This run uses the IHP SG13G2 PDK with a modified .lib file. The gates' delay, capacitance and power values were changed, so the results differ from those of the original IHP SG13G2. The other PDK files (.lef, .gds, wire RC) are unchanged.

## config.mk

```make
export PLATFORM = ihp-sg13g2
export DESIGN_NAME = multiplexor_tdm
export DESIGN_NICKNAME = d
export VERILOG_FILES = /design/src/rtl/multiplexor_pkg.sv /design/src/rtl/multiplexor_tdm_canal_retencion.sv /design/src/rtl/multiplexor_tdm.sv
export SDC_FILE = /design/constraint.sdc
export NUM_CORES = 1
export LEC_CHECK = 0
export ABC_AREA = 1
export BUFFER_PORTS_ARGS = -buffer_cell sg13g2_buf_2
export CAP_MARGIN = 20
export CORE_UTILIZATION = 58
export CTS_CLUSTER_DIAMETER = 40
export CTS_CLUSTER_SIZE = 6
export DETAILED_ROUTE_END_ITERATION = 10
export LIB_FILES = /design/modified/sg13g2_stdcell_typ_1p20V_25C.lib
export PLACE_DENSITY = 0.95
export SYNTH_ARGS = -nofsm -noshare
export SYNTH_HDL_FRONTEND = slang
export SYNTH_HIERARCHICAL = 1
export SYNTH_SLANG_ARGS = --single-unit
export TNS_END_PERCENT = 20
```

## constraint.sdc

```tcl
create_clock -name reloj -period 2.9 [get_ports reloj]
set_input_delay 0.145 -clock reloj [delete_from_list [all_inputs] [get_ports reloj]]
set_output_delay 0.145 -clock reloj [all_outputs]
set_load 0.03 [all_outputs]
```

## src/rtl/multiplexor_pkg.sv

```systemverilog
// Shared defaults and the data word type for the round-robin TDM multiplexer.
package multiplexor_pkg;
    localparam int ANCHO_DEF   = 8;
    localparam int CANALES_DEF = 8;
    localparam int SELW_DEF    = $clog2(CANALES_DEF);

    typedef logic [ANCHO_DEF-1:0] palabra_t;
endpackage

```

## src/rtl/multiplexor_tdm_canal_retencion.sv

```systemverilog
// One channel's holding register with its pending and sticky overwrite flags.
module canal_retencion
    import multiplexor_pkg::*;
#(
    parameter int ANCHO = ANCHO_DEF
) (
    input  logic             reloj,
    input  logic             reinicio_n,
    input  logic             v,
    input  logic [ANCHO-1:0] e,
    input  logic             emitir,
    input  logic             limpiar,
    output logic [ANCHO-1:0] retenido,
    output logic             pend,
    output logic             desb
);
    logic [ANCHO-1:0] hold_q, hold_d;
    logic             pend_q, pend_d;
    logic             desb_q, desb_d;
    logic             sobrescribe;

    // A write landing on the edge that emits this channel is a refill, not an overwrite.
    always_comb begin
        sobrescribe = v && pend_q && !emitir;
        hold_d      = v ? e : hold_q;
        pend_d      = v || (pend_q && !emitir);
        desb_d      = sobrescribe || (desb_q && !limpiar);
    end

    always_ff @(posedge reloj or negedge reinicio_n) begin
        if (!reinicio_n) begin
            hold_q <= '0;
            pend_q <= 1'b0;
            desb_q <= 1'b0;
        end else begin
            hold_q <= hold_d;
            pend_q <= pend_d;
            desb_q <= desb_d;
        end
    end

    assign retenido = hold_q;
    assign pend     = pend_q;
    assign desb     = desb_q;
endmodule

```

## src/rtl/multiplexor_tdm.sv

```systemverilog
// Round-robin TDM multiplexer: buffers one word per channel and emits one channel slot per enabled cycle.
module multiplexor_tdm
    import multiplexor_pkg::*;
#(
    parameter int ANCHO   = ANCHO_DEF,
    parameter int CANALES = CANALES_DEF,
    parameter int SELW    = SELW_DEF
) (
    input  logic                     reloj,
    input  logic                     reinicio_n,
    input  logic [CANALES*ANCHO-1:0] e,
    input  logic [CANALES-1:0]       v,
    input  logic                     habilitar,
    input  logic                     limpiar_desb,
    output logic [ANCHO-1:0]         dato_sal,
    output logic [SELW-1:0]          canal_sal,
    output logic                     valido_sal,
    output logic                     inicio_trama,
    output logic [CANALES-1:0]       pendiente,
    output logic [CANALES-1:0]       desborde
);
    logic [SELW-1:0]  ptr_q, ptr_d;
    logic [ANCHO-1:0] dato_q, dato_d;
    logic [SELW-1:0]  canal_q, canal_d;
    logic             valido_q, valido_d;
    logic             inicio_q, inicio_d;

    logic [ANCHO-1:0]   retenido [CANALES];
    logic [CANALES-1:0] emitir;

    for (genvar k = 0; k < CANALES; k++) begin : g_canal
        assign emitir[k] = habilitar && (ptr_q == SELW'(k)) && pendiente[k];

        canal_retencion #(
            .ANCHO(ANCHO)
        ) u_canal (
            .reloj     (reloj),
            .reinicio_n(reinicio_n),
            .v         (v[k]),
            .e         (e[k*ANCHO +: ANCHO]),
            .emitir    (emitir[k]),
            .limpiar   (limpiar_desb),
            .retenido  (retenido[k]),
            .pend      (pendiente[k]),
            .desb      (desborde[k])
        );
    end

    // The pointer visits every channel in turn; empty slots still consume a cycle.
    always_comb begin
        ptr_d    = ptr_q;
        dato_d   = dato_q;
        canal_d  = canal_q;
        valido_d = valido_q;
        inicio_d = inicio_q;
        if (habilitar) begin
            ptr_d    = ptr_q + 1'b1;
            canal_d  = ptr_q;
            valido_d = pendiente[ptr_q];
            dato_d   = pendiente[ptr_q] ? retenido[ptr_q] : '0;
            inicio_d = (ptr_q == '0);
        end
    end

    always_ff @(posedge reloj or negedge reinicio_n) begin
        if (!reinicio_n) begin
            ptr_q    <= '0;
            dato_q   <= '0;
            canal_q  <= '0;
            valido_q <= 1'b0;
            inicio_q <= 1'b0;
        end else begin
            ptr_q    <= ptr_d;
            dato_q   <= dato_d;
            canal_q  <= canal_d;
            valido_q <= valido_d;
            inicio_q <= inicio_d;
        end
    end

    assign dato_sal     = dato_q;
    assign canal_sal    = canal_q;
    assign valido_sal   = valido_q;
    assign inicio_trama = inicio_q;
endmodule

```

## ihp-sg13g2_excerpts/config.mk

```make
# Some lines of ihp-sg13g2/config.mk
# The design's config.mk overrides what is set with ?=.
export DONT_USE_CELLS += \
sg13g2_lgcp_1 \
sg13g2_sighold \
sg13g2_slgcp_1 \
sg13g2_dfrbp_2
export IO_PLACER_V ?= Metal2
export IO_PLACER_H ?= Metal3
export CORE_MARGIN ?= 17.5
export PLACE_DENSITY ?= 0.65
export MIN_ROUTING_LAYER    ?= Metal2
export MAX_ROUTING_LAYER    ?= Metal5
```

## ihp-sg13g2_excerpts/tech.lef

```lef
# Some lines of ihp-sg13g2/lef/sg13g2_tech.lef
LAYER Metal2
  TYPE ROUTING ;
  DIRECTION VERTICAL ;
  PITCH 0.48 ;
  WIDTH 0.20 ;
END Metal2
LAYER Metal3
  TYPE ROUTING ;
  DIRECTION HORIZONTAL ;
  PITCH 0.42 ;
  WIDTH 0.20 ;
END Metal3
LAYER Metal4
  TYPE ROUTING ;
  DIRECTION VERTICAL ;
  PITCH 0.48 ;
  WIDTH 0.20 ;
END Metal4
LAYER Metal5
  TYPE ROUTING ;
  DIRECTION HORIZONTAL ;
  PITCH 0.42 ;
  WIDTH 0.20 ;
END Metal5
# Some lines of ihp-sg13g2/lef/sg13g2_stdcell.lef
SITE CoreSite
  CLASS CORE ;
  SIZE 0.48 BY 3.78 ;
END CoreSite
```

## ihp-sg13g2_excerpts/setRC.tcl

```tcl
# Some lines of ihp-sg13g2/setRC.tcl
# Resistance in kohm and capacitance in pF, per um of wire. Final timing uses extracted values instead.
set_layer_rc -layer Metal2 -resistance 2.53519E-03 -capacitance 1.69121E-04
set_layer_rc -layer Metal3 -resistance 1.54329E-03 -capacitance 1.82832E-04
set_layer_rc -layer Metal4 -resistance 6.31424E-04 -capacitance 1.66454E-04
set_layer_rc -layer Metal5 -resistance 6.84051E-04 -capacitance 8.57431E-05
set_wire_rc -signal -resistance 2.07259E-03 -capacitance 1.73072E-04
set_wire_rc -clock -resistance 2.48603E-03 -capacitance 1.44812E-04
```

## ihp-sg13g2_excerpts/modified/cells.lib

```liberty
/* modified .lib: these are not the original PDK's values */
/* An excerpt, not the whole library; the values are the modified ones that the flow read. Cells:
   for some kinds of gate, the type with the most instances after synthesis of the first run. It
   also covers part of the worst setup path after synthesis of the first run. Delay tables are given
   for some arcs of that path, cut to the rows and columns near its slews and loads. The other
   tables are samples, cut to their first index points. Other cells, attributes and tables are
   omitted. */
/* /design/modified/sg13g2_stdcell_typ_1p20V_25C.lib (modified) */
library (sg13g2_stdcell_typ_1p20V_25C) {
  delay_model : table_lookup;
  capacitive_load_unit (1,pf);
  leakage_power_unit : "1pW";
  time_unit : "1ns";
  voltage_unit : "1V";
  input_threshold_pct_fall : 50;
  input_threshold_pct_rise : 50;
  nom_voltage : 1.2;
  output_threshold_pct_fall : 50;
  output_threshold_pct_rise : 50;
  slew_lower_threshold_pct_fall : 20;
  slew_lower_threshold_pct_rise : 20;
  slew_upper_threshold_pct_fall : 80;
  slew_upper_threshold_pct_rise : 80;
  power_lut_template (POWER_7x7ds1) {
    variable_1 : input_transition_time;
    variable_2 : total_output_net_capacitance;
  }
  lu_table_template (TIMING_DELAY_7x7ds1) {
    variable_1 : input_net_transition;
    variable_2 : total_output_net_capacitance;
  }
  power_lut_template (passive_POWER_7x1ds1) {
    variable_1 : input_transition_time;
  }
  cell (sg13g2_a21o_1) {
    area : 12.7008;
    cell_leakage_power : 101.309;
    pin (X) {
      direction : "output";
      function : "((A1*A2)+B1)";
      max_capacitance : 0.3;
      timing () {
        related_pin : "A1";
        timing_sense : positive_unate;
        timing_type : combinational;
        cell_rise (TIMING_DELAY_7x7ds1) {
          index_1 ("0.0186, 0.0966, 0.174");
          index_2 ("0.001, 0.0234");
          values ( \
            "0.0751149, 0.140858", \
            "0.108478, 0.174337", \
            "0.132122, 0.199026" \
          );
        }
      }
    }
    pin (A1) {
      direction : "input";
      capacitance : 0.00271758;
    }
    pin (A2) {
      direction : "input";
      capacitance : 0.00280734;
    }
    pin (B1) {
      direction : "input";
      capacitance : 0.00263163;
    }
  }
  cell (sg13g2_buf_16) {
    area : 45.36;
    cell_leakage_power : 706.549;
    pin (X) {
      direction : "output";
      function : "A";
      max_capacitance : 4.8;
      internal_power () {
        related_pin : "A";
        rise_power (POWER_7x7ds1) {
          index_1 ("0.0186, 0.0966, 0.174");
          index_2 ("0.001, 0.3744, 0.624");
          values ( \
            "0.0754449, 0.0839577, 0.0845251", \
            "0.0742586, 0.0801672, 0.0821281", \
            "0.0754671, 0.0788723, 0.0794592" \
          );
        }
      }
    }
    pin (A) {
      direction : "input";
      capacitance : 0.0158564;
    }
  }
  cell (sg13g2_buf_2) {
    area : 9.072;
    pin (X) {
      direction : "output";
      function : "A";
      max_capacitance : 0.6;
      timing () {
        related_pin : "A";
        timing_sense : positive_unate;
        timing_type : combinational;
        cell_rise (TIMING_DELAY_7x7ds1) {
          index_1 ("0.0186, 0.0966, 0.174");
          index_2 ("0.001, 0.0468");
          values ( \
            "0.056629, 0.127464", \
            "0.0944435, 0.16637", \
            "0.11891, 0.192333" \
          );
        }
      }
    }
    pin (A) {
      direction : "input";
      capacitance : 0.00243591;
    }
  }
  cell (sg13g2_dfrbpq_1) {
    area : 48.9888;
    cell_leakage_power : 275.679;
    pin (Q) {
      direction : "output";
      function : "IQ";
      max_capacitance : 0.3;
      timing () {
        related_pin : "CLK";
        timing_sense : non_unate;
        timing_type : rising_edge;
        cell_rise (TIMING_DELAY_7x7ds1) {
          index_1 ("0.0186, 0.0966, 0.174");
          index_2 ("0.001, 0.0234");
          values ( \
            "0.225089, 0.319041", \
            "0.279192, 0.373971", \
            "0.316155, 0.41076" \
          );
        }
      }
    }
    pin (CLK) {
      direction : "input";
      capacitance : 0.00296356;
      internal_power () {
        rise_power (passive_POWER_7x1ds1) {
          index_1 ("0.0186, 0.0966");
          values ( \
            "0.0127038, 0.0122596" \
          );
        }
      }
    }
    pin (D) {
      direction : "input";
      capacitance : 0.00151899;
    }
    pin (RESET_B) {
      direction : "input";
      capacitance : 0.00544273;
    }
    ff (IQ,IQN) {
      clear : "RESET_B'";
      clocked_on : "CLK";
      next_state : "D";
    }
  }
  cell (sg13g2_inv_1) {
    area : 5.4432;
    cell_leakage_power : 35.2818;
    pin (Y) {
      direction : "output";
      function : "!(A)";
      max_capacitance : 0.3;
      timing () {
        related_pin : "A";
        timing_sense : negative_unate;
        timing_type : combinational;
        cell_rise (TIMING_DELAY_7x7ds1) {
          index_1 ("0.0186, 0.0966, 0.174");
          index_2 ("0.001, 0.0234");
          values ( \
            "0.0195365, 0.0806521", \
            "0.0378417, 0.12101", \
            "0.0469863, 0.152978" \
          );
        }
      }
    }
    pin (A) {
      direction : "input";
      capacitance : 0.0025807;
    }
  }
  cell (sg13g2_nand2_1) {
    area : 7.2576;
    cell_leakage_power : 51.1847;
    pin (Y) {
      direction : "output";
      function : "!(A*B)";
      max_capacitance : 0.3;
      timing () {
        related_pin : "A";
        timing_sense : negative_unate;
        timing_type : combinational;
        cell_fall (TIMING_DELAY_7x7ds1) {
          index_1 ("0.0186, 0.0966");
          index_2 ("0.001, 0.0234");
          values ( \
            "0.0262299, 0.108004", \
            "0.0460501, 0.144071" \
          );
        }
      }
      internal_power () {
        related_pin : "B";
        rise_power (POWER_7x7ds1) {
          index_1 ("0.0186, 0.0966");
          index_2 ("0.001, 0.0234, 0.039");
          values ( \
            "0.00234014, 0.00251714, 0.00248753", \
            "0.00215713, 0.00235383, 0.00236007" \
          );
        }
      }
    }
    pin (A) {
      direction : "input";
      capacitance : 0.00230874;
    }
    pin (B) {
      direction : "input";
      capacitance : 0.0023825;
    }
  }
  cell (sg13g2_nor2_1) {
    area : 7.2576;
    cell_leakage_power : 76.2896;
    pin (Y) {
      direction : "output";
      function : "!(A+B)";
      max_capacitance : 0.3;
    }
    pin (A) {
      direction : "input";
      capacitance : 0.00243254;
    }
    pin (B) {
      direction : "input";
      capacitance : 0.00233525;
    }
  }
  cell (sg13g2_nor2b_1) {
    area : 9.072;
    pin (Y) {
      direction : "output";
      function : "!(A+!B_N)";
      max_capacitance : 0.3;
      timing () {
        related_pin : "B_N";
        timing_sense : positive_unate;
        timing_type : combinational;
        cell_fall (TIMING_DELAY_7x7ds1) {
          index_1 ("0.0186, 0.0966");
          index_2 ("0.001, 0.0234");
          values ( \
            "0.0683573, 0.130986", \
            "0.107096, 0.171094" \
          );
        }
      }
    }
    pin (A) {
      direction : "input";
      capacitance : 0.00233878;
    }
    pin (B_N) {
      direction : "input";
      capacitance : 0.00181274;
    }
  }
  cell (sg13g2_o21ai_1) {
    area : 9.072;
    cell_leakage_power : 88.648;
    pin (Y) {
      direction : "output";
      function : "!((A1+A2)*B1)";
      max_capacitance : 0.3;
      timing () {
        related_pin : "A1";
        timing_sense : negative_unate;
        timing_type : combinational;
        cell_rise (TIMING_DELAY_7x7ds1) {
          index_1 ("0.0186, 0.0966");
          index_2 ("0.001, 0.0234");
          values ( \
            "0.0634994, 0.212446", \
            "0.0905809, 0.24323" \
          );
        }
      }
    }
    pin (A1) {
      direction : "input";
      capacitance : 0.0030344;
    }
    pin (A2) {
      direction : "input";
      capacitance : 0.00300654;
    }
    pin (B1) {
      direction : "input";
      capacitance : 0.00288867;
    }
  }
  cell (sg13g2_xnor2_1) {
    area : 14.5152;
    cell_leakage_power : 179.186;
    pin (Y) {
      direction : "output";
      function : "!(A^B)";
      max_capacitance : 0.3;
      timing () {
        related_pin : "A";
        timing_sense : non_unate;
        timing_type : combinational;
        cell_rise (TIMING_DELAY_7x7ds1) {
          index_1 ("0.0186, 0.0966, 0.174");
          index_2 ("0.001, 0.0234");
          values ( \
            "0.0794183, 0.272166", \
            "0.119629, 0.319131", \
            "0.144609, 0.359696" \
          );
        }
      }
    }
    pin (A) {
      direction : "input";
      capacitance : 0.0059591;
    }
    pin (B) {
      direction : "input";
      capacitance : 0.00539361;
    }
  }
}
```

Results with the modified .lib:
The excerpt's cells in the synthesized netlist of the first run

Cells by type:

| library cell                 | count | area of all instances (µm²) |
|---|---|---|
| nand2_1                      | 178   | 1291.9 |
| inv_1                        | 106   | 577.0 |
| dfrbpq_1                     | 96    | 4702.9 |
| o21ai_1                      | 69    | 626.0 |
| buf_16                       | 16    | 725.8 |
| nor2_1                       | 15    | 108.9 |
| buf_2                        | 9     | 81.6 |
| nor2b_1                      | 2     | 18.1 |
| xnor2_1                      | 1     | 14.5 |
| a21o_1                       | 1     | 12.7 |
| types not in the excerpt (8) | 108   | 1028.8 |
| total                        | 601   | 9188.1 |

Slew, load and delay along the worst setup path after synthesis of the first run

OpenSTA, ideal clock, no wires.

Path type: register to register
Launch clock arrival: 0.0000 ns

Arc by arc:

| library cell | timing arc | edge in and out | input slew (ns) | load capacitance (pF) | cell delay (ns) |
|---|---|---|---|---|---|
| dfrbpq_1     | CLK->Q     | rise->rise      | 0.0000          | 0.0179                | 0.2829 |
| buf_8        | A->X       | rise->rise      | 0.1181          | 0.0243                | 0.1110 |
| buf_2        | A->X       | rise->rise      | 0.0305          | 0.0241                | 0.0982 |
| nand3_1      | B->Y       | rise->fall      | 0.0608          | 0.0018                | 0.0629 |
| nor2b_1      | B_N->Y     | fall->fall      | 0.0416          | 0.0023                | 0.0835 |
| nand2b_1     | B->Y       | fall->rise      | 0.0260          | 0.0023                | 0.0284 |
| nand2_1      | A->Y       | rise->fall      | 0.0222          | 0.0025                | 0.0328 |
| inv_1        | A->Y       | fall->rise      | 0.0243          | 0.0023                | 0.0246 |
| nand2_1      | A->Y       | rise->fall      | 0.0182          | 0.0023                | 0.0308 |
| nand2_1      | A->Y       | fall->rise      | 0.0252          | 0.0015                | 0.0226 |

Arrival time: 0.7777 ns
Required time: 2.7329 ns
Slack: 1.9552 ns

Results with the modified .lib:
==> summary.txt, run 1 <==
Status
  – Outcome: finished, violations left
  – Failing checks: max-fanout violations

Synthesis
  – Average cell area after synthesis: about 15 sq um
  – Synth Register Bits: 96
  – Largest cells by area after synthesis: dfrbpq_1 (51%), nand2_1 (14%), buf_16 (7.9%), nand3_1 (7.0%), o21ai_1 (6.8%)
  – Post-Syn Instances: 601
  – Syn_nets: roughly 680
  – Post-synth top area cell: dfrbpq_1
  – Synth Flop Type: dfrbpq_1
  – YS warnings: 11
  – Post-synth cell types: 18
  – Seq/Total Area, Yosys: 51.18%
  – Count leader, synth: nand2_1
  – Top-area cell type share of the netlist area: 51.18%
  – Commonest cells post-synth: nand2_1 (178), inv_1 (106), dfrbpq_1 (96), nand3_1 (71), o21ai_1 (69)
  – Syn Std Cell Area: about 9200 sq um

Timing
  – Post-route setup slack: 1.332 ns
  – Max Freq: 0.6377 GHz
  – Fin crit period: 1.568 ns
  – RSZ-0062 raised after global routing: no
  – Slew @ Worst Pin: 0.2377 ns
  – Max-slew violations: 0
  – Crit share post-route: 54.07%
  – # setup viols final: 0
  – Slew headroom: about nine tenths
  – Final Hold Vio Count: 0
  – Setup TNS: 0 ns
  – Clock Skews: 0.007821 ns
  – Max-fanout violation count: 1

Global route
  – Pin count of the biggest net entering global routing: 17
  – Total Routing Usage GR: a little under an eighth
  – First-pass GRT wire length: 33130 um
  – Vias in the first global route: 4931
  – Metal4 GRT Util: 0.9813%
  – GR peak layer: Metal2
  – Total gr overflow: 0
  – Initial antenna violation count: 0
  – GR Metal3 Demand/Resource: 16.21%
  – Global routing Metal2 resource utilization: between 20 and 30%

Clock tree
  – CTS tree: built
  – H-tree lvl count: 4
  – Max Root-Sink Buffers: 2
  – CTS buffer count: 17
  – Clock Latency Late Sink: between 0.3 and 0.4 ns
  – Post_cts resized: 0
  – CTS root buf: buf_4
  – TritonCTS sink count: 96
  – CTS clk-pin slew, worst paths: 0.04 ns

Finish
  – Inserted Diodes: 0
  – Fin util: 75.37%
  – Syn-to-layout area delta: 24.31%
  – Proportion of layout cells with a drive suffix above 1: 15.42%
  – Final #Nets: 908
  – Final cell count without fillers: 830

Die
  – Initial Util: 60.63%
  – Row count: 32
  – Ports: 105
  – Die area: around 26000 sq um
  – Die H: 160.9 um
  – TAP cells: 0
  – DIE WIDTH: 160.9 um
  – Core area: 15150 sq um

Route
  – Vias: slightly below 5k
  – Initial DRC Count: 563
  – Metal4 wire length: 1816 um
  – DR DRC count: 0
  – Post-DRT Antenna Nets: 0
  – WL/cell: 25.63 um
  – DR pass1 iterations: 4
  – Drt total wl: approximately 21000 um
  – Vias per Instance: 5.904
  – DR WL Metal3: a little under 9000 um
  – Metal2 WL: between 10000 and 15000 um

Worst setup path
  – CP Launch Type: flop
  – Critical Path AT: 1.74 ns
  – Worst Path Required: between 3 and 4 ns
  – Setup crit end kind: flop
  – Crit Path Class: flop to flop
  – Largest fanout on the critical path: 8

Job
  – Max Cap Viol: 0

Power
  – Peak VDD IR: 29.47 mV
  – Pwr/cell area: between 300 and 400 nW/um^2
  – Leakage: about 0.19 uW

Place
  – Post-Place Worst Slack: 1.467 ns
  – Dpl cells: 726
  – Dpl hpwl: 14460 um
  – Gp weighted congestion: 0.5112
  – Port Buf Inserts: 104

Hold path
  – Hold/Removal Path Class: primary input to flop
## final timing paths
check | start | end | slack (ns) | cells past startpoint
worst max-delay path | ptr_q[0] | dato_sal[4] | 1.33 | 11
worst min-delay path | v[4] | g_canal[4].u_canal/retenido[7] | 0.02 | 3
worst max register to register | ptr_q[0] | dato_sal[4] | 1.33 | 11
worst min register to register | dato_sal[5] | dato_sal[5] | 0.37 | 2
max in group asynchronous | reinicio_n | g_canal[0].u_canal/retenido[7] | 1.65 | 5
min in group asynchronous | reinicio_n | g_canal[7].u_canal/desb | 0.39 | 2
## cell families (layout without fill, tap and decap cells)
kind of cell	after synthesis	in the layout	share of synthesized area (%)
AOI/OAI and AO/OA	70	70	6.951
xor gates and xnor gates	2	2	0.3160
buffers and inverters	139	368	16.23
DFF	96	96	51.18
and+or+nand+nor	294	294	25.32
## routing by layer
layer   up-vias  part of all wire [%]
Metal3      276                    41
Metal1     2379                     -
Metal5        -                  0.16
Metal2     2240                    50
Metal4        5                   8.5
## stage by stage
step           area, sq um  hold WS [ns]  total power [uW]
5_1_grt              11420      0.003496              4512
6_report             11420       0.02477              4328
4_1_cts              11370      0.003452              4265
3_5_place_dp          9609        0.3219              3448
2_1_floorplan         9188        0.2341              3185
3_3_place_gp          9609        0.3179              3394
## power breakdown
part	internal, uW	switching [uW]
sequential	2340	96.8
clock	429	318
combinational	467	680
## cells in the final DEF, fill, tap and decap left out
cell / instances
a21o_1: 1
buf_1: 52
buf_2: 104
buf_4: 1
buf_8: 16
dfrbpq_1: 96
dlygate4sd3_1: 87
inv_1: 106
inv_2: 2
nand2_1: 178
nand2_2: 4
nand2b_1: 23
nand3_1: 71
nor2_1: 15
nor2_2: 1
nor2b_1: 2
o21ai_1: 69
xnor2_1: 1
xor2_1: 1
## area by class of cell
class / count / area [sq um]
clock buffers: 17 / 391.9
fillers: 582 / 3732
repair buffers: 243 / 2742
flip-flops and latches: 96 / 4703
inverters: 108 / 591.5
multi-input cells: 366 / 2994
## timing repair
item | in CTS | in global routing
setup buffers | 0 | 0
hold buffers | 84 | 3
hold endpoints to repair | 67 | 3
## flip-flops by register name (all words and copies together) (netlist names)
register / cells
g_canal.u_canal/pend: 8
inicio_trama: 1
ptr_q: 3
g_canal.u_canal/desb: 8
dato_sal: 8
g_canal.u_canal/retenido: 64
valido_sal: 1
canal_sal: 3
## worst max-delay path, stage by stage (launching register included)
cell and delay (ns):
dfrbpq_1 0.37, buf_1 0.19, buf_1 0.16, buf_1 0.19, nand3_1 0.14, nand2_1 0.07
inv_1 0.03, nand2_1 0.03, nand2_1 0.06, nand2_2 0.07, nand2_1 0.06, nand2_1 0.03
(Power assumes the default switching activity.)
==> run 2, diff against run 1 <==
Settings changed: ABC_AREA 1 to 0, CORE_UTILIZATION 58 to 49, PLACE_DENSITY 0.95 to 0.88.
Clock period 2.9 ns to 1.3 ns, I/O delays scaled along.
Results with the modified .lib:
==> run 2 against run 1 <==
The run still ends with max-fanout violations unresolved; critical path depth decreased by 5; design area fell by 8.5%; via count fell by 35%; sequential cell count unchanged; clock power grew 120%; hold slack got worse by 0.0017 ns; first-iteration DRC count down 62%; sequential share of layout area grew 3.9 points; largest cell class unchanged.
==> summary.txt, run 2 <==
Clock tree
  – CTS tree: built (unchanged)
  – Max Root-Sink Buffers: 2 (unchanged)
  – CTS root buf: buf_4 (unchanged)
  – TritonCTS sink count: 96 (unchanged)
  – CTS buffer count: 17 (unchanged)
  – Clock Latency Late Sink: 0.33 ns (was 0.34 ns)
  – H-tree lvl count: 4 (unchanged)
  – CTS clk-pin slew, worst paths: 0.04 ns (about the same)

Worst setup path
  – Reg2Reg Setup Slack: 0.05 ns (was 1.33 ns)
  – Reg2reg start: ptr_q[1] (was ptr_q[0])
  – Critical Path End: dato_sal[5] (was dato_sal[4])
  – Worst reg2reg endpoint: dato_sal[5] (was dato_sal[4])
  – R2r worst-path depth: 6 (was 11)
  – Worst Path Required: 1.46 ns (was 3.07 ns)
  – Largest fanout on the critical path: 7 (was 8)
  – Crit Path Class: flop to flop (unchanged)
  – Setup crit end kind: flop (unchanged)
  – Critical Path AT: 1.42 ns (was 1.74 ns)
  – Worst setup path start: ptr_q[1] (was ptr_q[0])
  – CP Launch Type: flop (unchanged)

Place
  – Gp weighted congestion: 0.5243 (was 0.5112)
  – Port Buf Inserts: 104 (unchanged)
  – Dpl hpwl: 12130 um (was 14460 um)

Die
  – Die H: 163.2 um (was 160.9 um)
  – Die area: 26630 sq um (was 25880 sq um)
  – Row count: 33 (was 32)
  – DIE WIDTH: 163.2 um (was 160.9 um)
  – TAP cells: 0 (unchanged)
  – Core area: 15930 sq um (was 15150 sq um)
  – Ports: 105 (unchanged)
  – Initial Util: 50.56% (was 60.63%)

Synthesis
  – Synth Register Bits: 96 (unchanged)
  – Post-synth top area cell: dfrbpq_1 (unchanged)
  – Largest cells by area after synthesis: dfrbpq_1 (58%), mux2_1 (15%), mux4_1 (8.0%), buf_16 (5.6%), nand2b_1 (3.0%) (was dfrbpq_1 (51%), nand2_1 (14%), buf_16 (7.9%), nand3_1 (7.0%), o21ai_1 (6.8%))
  – Synth Flop Type: dfrbpq_1 (unchanged)
  – Post-Syn Instances: 304 (was 601)
  – Syn_nets: 380 (was 677)
  – Average cell area after synthesis: 26.49 sq um (was 15.29 sq um)
  – Post-synth cell types: 24 (was 18)
  – Commonest cells post-synth: dfrbpq_1 (96), mux2_1 (66), nand2b_1 (27), o21ai_1 (18), mux4_1 (17) (was nand2_1 (178), inv_1 (106), dfrbpq_1 (96), nand3_1 (71), o21ai_1 (69))
  – Seq/Total Area, Yosys: 58.40% (was 51.18%)
  – Top-area cell type share of the netlist area: 58.40% (was 51.18%)
  – Syn Std Cell Area: 8052 sq um (was 9188 sq um)
  – Count leader, synth: dfrbpq_1 (was nand2_1)
  – YS warnings: 11 (unchanged)

Timing
  – Clock Skews: 0.003762 ns (was 0.007821 ns)
  – Max-fanout violation count: 1 (unchanged)
  – Fin crit period: 1.253 ns (was 1.568 ns)
  – Final Hold Vio Count: 0 (unchanged)
  – RSZ-0062 raised after global routing: yes (was no)
  – Crit share post-route: 96.40% (was 54.07%)
  – Max-slew violations: 0 (unchanged)
  – Slew @ Worst Pin: 0.2466 ns (was 0.2377 ns)
  – # setup viols final: 0 (unchanged)
  – Max Freq: 0.7980 GHz (was 0.6377 GHz)
  – Slew headroom: 90.17% (was 90.52%)

Route
  – DR pass1 iterations: 4 (unchanged)
  – Vias per Instance: 5.970 (was 5.904)
  – Drt total wl: 16510 um (was 21270 um)
  – Post-DRT Antenna Nets: 0 (unchanged)
  – Initial DRC Count: 216 (was 563)
  – DR DRC count: 0 (unchanged)
  – WL/cell: 31.03 um (was 25.63 um)
  – Vias: 3176 (was 4900)

Status
  – Failing checks: max-fanout violations (unchanged)
  – Outcome: finished, violations left (unchanged)

Global route
  – GR Metal3 Demand/Resource: 12.43% (was 16.21%)
  – Total gr overflow: 0 (unchanged)
  – Metal4 GRT Util: 0.2241% (was 0.9813%)
  – Vias in the first global route: 3418 (was 4931)
  – GR peak layer: Metal2 (unchanged)
  – First-pass GRT wire length: 24710 um (was 33130 um)
  – Total Routing Usage GR: 8.488% (was 11.30%)
  – Pin count of the biggest net entering global routing: 17 (unchanged)
  – Global routing Metal2 resource utilization: 22.46% (was 29.72%)
  – Initial antenna violation count: 0 (unchanged)

Finish
  – Inserted Diodes: 0 (unchanged)
  – Proportion of layout cells with a drive suffix above 1: 26.13% (was 15.42%)
  – Syn-to-layout area delta: 29.83% (was 24.31%)
  – Final #Nets: 610 (was 908)
  – Max reg flops: 64 (unchanged)
  – Most frequent cells in the layout: buf_2 (108), dfrbpq_1 (92), dlygate4sd3_1 (67) (was nand2_1 (178), inv_1 (106), buf_2 (104))
  – Most common cell after layout, fill and taps aside: buf_2 (was nand2_1)
  – Fin util: 65.64% (was 75.37%)

Power
  – Leakage: 0.2406 uW (was 0.1889 uW)
  – Total power: 10200 uW (was 4328 uW)
  – Pwr/cell area: 975.2 nW/um^2 (was 378.9 nW/um^2)
  – Peak VDD IR: 16.17 mV (was 29.47 mV)

Hold path
  – Hold/Removal Path Class: primary input to flop (unchanged)

Job
  – Max Cap Viol: 0 (unchanged)
-- run 2: changes by cell type after synthesis, sizes merged, moves of 4 or more --
cell    delta
a21oi      +8
buf       -11
inv       -96
mux2      +66
mux4      +17
nand2    -170
nand2b     +4
nand3     -68
nor2      -14
nor2b      +9
o21ai     -51
-- run 2: worst min path at each step --
stage | endpoint | startpoint | depth (start not counted) | slack (ns)
2_1_floorplan | canal_sal[0] | reinicio_n | 0 | 0.20
3_3_place_gp | g_canal[7].u_canal/pend | v[7] | 3 | 0.27
3_5_place_dp | g_canal[7].u_canal/pend | v[7] | 3 | 0.27
4_1_cts | g_canal[6].u_canal/retenido[7] | e[55] | 2 | 0.001
5_1_grt | g_canal[5].u_canal/retenido[1] | e[41] | 2 | 0.006
6_report | g_canal[5].u_canal/retenido[1] | e[41] | 2 | 0.02
-- run 2: cell type report --
type	instances	area, sq um
Clock buffer	17	391.9
Fill cell	715	5472
Inverter	12	65.32
Multi-Input combinational cell	176	2714
Sequential cell	96	4710
Timing Repair Buffer	231	2573
-- run 2: per-stage QoR --
step	cell area (sq um)	instances	setup WS (ns)	setup TNS (ns)	hold slack, ns
global route	10450	532	-0.01575	-0.02365	0.006396
CTS	10230	513	0.02173	0	0.001252
floorplan	8052	304	0.1166	0	0.1964
global placement	8822	434	0.09080	0	0.2693
detailed placement	8822	434	-0.02725	-0.02725	0.2741
finish	10450	532	0.04679	0	0.02304
-- run 2: metal layers --
layer | share of wire, % | wire length [um]
Metal2 | 56 | 9203
Metal3 | 41 | 6708
Metal4 | 3.5 | 581
Metal5 | 0.085 | 14
-- run 2: what timing repair did --
action / CTS / global route
setup endpoints to repair: 2 / 8
hold buffers: 62 / 5
setup buffers: 0 / 14
gates resized for setup: 1 / 9
hold endpoints to repair: 63 / 5
pin swaps: 0 / 1
-- run 2: kinds of logic (layout without fill, tap and decap cells) --
kind of cell              count (synthesis)  in the layout  synth area share (%)
xor gates and xnor gates                  3              3                0.5408
buffers and inverters                    32            260                 7.932
muxes                                    83             83                 22.92
AOI/OAI and AO/OA                        27             27                 3.087
DFF                                      96             96                 58.40
and+or+nand+nor                          63             63                 7.120
-- run 2: where the power goes --
group          switching (uW)  internal, uW
combinational            1140          1900
sequential                228          5270
clock                     708           955
-- run 2: critical path, cell delays in order, from the launching register on --
cell and delay [ns]:
dfrbpq_2 0.32, buf_8 0.11, buf_1 0.08, mux4_1 0.33, nor2b_1 0.11, a21oi_1 0.08, o21ai_1 0.06
==> run 3, diff against run 2 <==
Settings changed: CORE_ASPECT_RATIO from default to 0.6, CTS_BUF_LIST from default to sg13g2_buf_16.
Results with the modified .lib:
==> run 3 against run 2 <==
The run still ends with max-fanout violations unresolved; sequential share of layout area up 4.0 points; combinational power down 12%; sequential cell count unchanged; critical endpoint is now dato_sal[4]; largest cell class unchanged.
==> summary.txt, run 3 (synthesis gave the netlist of run 2 again) <==
Die
  – DIE WIDTH: 200.5 um (was 163.2 um)
  – Core area: 15600 sq um (was 15930 sq um)
  – Row count: 25 (was 33)
  – Die H: 134.3 um (was 163.2 um)
  – Ports: 105 (unchanged)
  – TAP cells: 0 (unchanged)
  – Die area: 26930 sq um (was 26630 sq um)
  – Initial Util: 51.60% (was 50.56%)

Finish
  – Syn-to-layout area delta: 19.22% (was 29.83%)
  – Final #Nets: 530 (was 610)
  – Proportion of layout cells with a drive suffix above 1: 30.75% (was 26.13%)
  – Max reg flops: 64 (unchanged)
  – Most frequent cells in the layout: buf_2 (114), dfrbpq_1 (93), mux2_1 (66) (was buf_2 (108), dfrbpq_1 (92), dlygate4sd3_1 (67))
  – Register area: 4708 sq um (was 4710 sq um)
  – Most common cell after layout, fill and taps aside: buf_2 (unchanged)
  – Inserted Diodes: 0 (unchanged)
  – Multi-input logic area: 2714 sq um (unchanged)
  – Fillers: 730 (was 715)

Status
  – Failing checks: max-fanout violations (unchanged)
  – Outcome: finished, violations left (unchanged)

Power
  – Peak VDD IR: 16.77 mV (was 16.17 mV)
  – Pwr/cell area: 1143 nW/um^2 (was 975.2 nW/um^2)
  – Pint: 8858 uW (was 8121 uW)
  – Combinational cell fraction of total power: 24.5% (was 29.8%)
  – Psw: 2113 uW (was 2074 uW)
  – Clock share of power: 25.4% (was 16.3%)
  – Sequential share of power: 50.1% (was 53.9%)
  – Switching share of power: 19.26% (was 20.35%)
  – Leakage: 0.2512 uW (was 0.2406 uW)

Timing
  – Clock Skews: 0.005514 ns (was 0.003762 ns)
  – Fin crit period: 1.239 ns (was 1.253 ns)
  – Max Freq: 0.8073 GHz (was 0.7980 GHz)
  – Hold Slack: 0.08032 ns (was 0.02304 ns)
  – Setup TNS: 0 ns (unchanged)
  – # setup viols final: 0 (unchanged)
  – Slew @ Worst Pin: 0.2625 ns (was 0.2466 ns)
  – Final Hold Vio Count: 0 (unchanged)
  – Crit share post-route: 95.28% (was 96.40%)
  – Slew headroom: 89.53% (was 90.17%)
  – Max-fanout violation count: 1 (unchanged)
  – RSZ-0062 raised after global routing: no (was yes)
  – Max-slew violations: 0 (unchanged)

Route
  – Post-DRT Antenna Nets: 0 (unchanged)
  – Initial DRC Count: 96 (was 216)
  – Vias per Instance: 6.148 (was 5.970)
  – DR DRC count: 0 (unchanged)
  – Vias: 2779 (was 3176)
  – Drt total wl: 15470 um (was 16510 um)
  – WL/cell: 34.23 um (was 31.03 um)
  – DR pass1 iterations: 4 (unchanged)

Clock tree
  – CTS root buf: buf_16 (was buf_4)
  – CTS clk-pin slew, worst paths: 0.02 ns (was 0.04 ns)
  – Postcts setup bufs: 0 (unchanged)
  – Max Root-Sink Buffers: 2 (unchanged)
  – H-tree lvl count: 4 (unchanged)
  – CTS buffer count: 17 (unchanged)
  – CTS tree: built (unchanged)
  – TritonCTS sink count: 96 (unchanged)
  – Clock Latency Late Sink: 0.21 ns (was 0.33 ns)

Worst setup path
  – Largest fanout on the critical path: 8 (was 7)
  – Reg2Reg Setup Slack: 0.06 ns (was 0.05 ns)
  – Setup crit end kind: flop (unchanged)
  – Worst Path Required: 1.34 ns (was 1.46 ns)
  – Crit path buf inv count: 1 (was 2)
  – Delay-heaviest family, CP: multiplexers (unchanged)
  – CP Launch Type: flop (unchanged)
  – Max incr delay on CP: 0.35 ns (was 0.33 ns)
  – CP max stage cell: mux4_1 (unchanged)
  – Critical Path AT: 1.28 ns (was 1.42 ns)
  – CP Cell Sequence: buf_2, mux4_1, nor2b_1, a21oi_1, o21ai_1 (was buf_8, buf_1, mux4_1, nor2b_1, a21oi_1, o21ai_1)
  – Crit Path Class: flop to flop (unchanged)

Global route
  – Total gr overflow: 0 (unchanged)
  – First-pass GRT wire length: 23080 um (was 24710 um)
  – Initial antenna violation count: 0 (unchanged)
  – Pin count of the biggest net entering global routing: 17 (unchanged)
  – Vias in the first global route: 3214 (was 3418)
  – Total Routing Usage GR: 7.934% (was 8.488%)

Place
  – Dpl hpwl: 12760 um (was 12130 um)
  – Port Buf Inserts: 104 (unchanged)
  – Gp weighted congestion: 0.5272 (was 0.5243)

Hold path
  – Hold/Removal Path Class: primary input to flop (unchanged)

Job
  – Max Cap Viol: 0 (unchanged)
-- run 3: cell count changes in the layout (fill, tap and decap cells not counted), sizes merged --
| cell | before | now |
|---|---|---|
| buf | 181 | 168 |
| dlygate4sd3 | 67 | 0 |
-- run 3: stage by stage --
stage	worst slack, ns	instances	area (sq um)	power [uW]	util [%]
global route	0.002913	452	9600	11310	61.52
finish	0.06136	452	9600	10970	61.52
floorplan	0.1166	304	8052	7658	-
detailed placement	0.02627	435	8813	8187	56.48
CTS	0.002921	452	9584	10980	61.42
global placement	0.06276	435	8813	8116	56.48
-- run 3: final timing paths --
check / startpoint / to / cells past startpoint
worst max register to register: ptr_q[0] / dato_sal[4] / 5
max in group asynchronous: reinicio_n / g_canal[4].u_canal/retenido[3] / 3
min in group asynchronous: reinicio_n / g_canal[5].u_canal/pend / 1
worst max-delay path: ptr_q[0] / dato_sal[4] / 5
worst min-delay path: v[7] / g_canal[7].u_canal/pend / 3
worst min register to register: dato_sal[7] / dato_sal[7] / 2
-- run 3: cell type report --
class | count | area share, %
repair buffers | 151 | 13.97
multi-input cells | 176 | 28.27
flip-flops and latches | 96 | 49.05
inverters | 12 | 0.6804
clock buffers | 17 | 8.033
-- run 3: tightest hold or removal path: cells and delay by family --
kind	cells	cell delay, ns
buffers and inverters	2	0.14
and+or+nand+nor	1	0.04
-- run 3: power groups by stage --
stage / clock network [uW] / logic [uW] / registers [uW]
3_3_place_gp: 0 / 2610 / 5500
3_5_place_dp: 0 / 2670 / 5520
6_report: 2790 / 2680 / 5500
2_1_floorplan: 0 / 1970 / 5690
5_1_grt: 2930 / 2840 / 5540
4_1_cts: 2810 / 2680 / 5490
-- run 3: metal layers --
metal   routed length [um]  track usage (%)  vias up  part of all wire [%]
Metal5                   0                0        -                     0
Metal4                  38                0        0                  0.25
Metal3                7841            14.79       12                    51
Metal2                7590            17.11     1300                    49
Metal1                   -                -     1467                     -
-- run 3: timing repair --
action,in CTS,in global routing
hold buffers,0,0
gates resized for setup,0,6
endpoints found under the setup margin,0,15
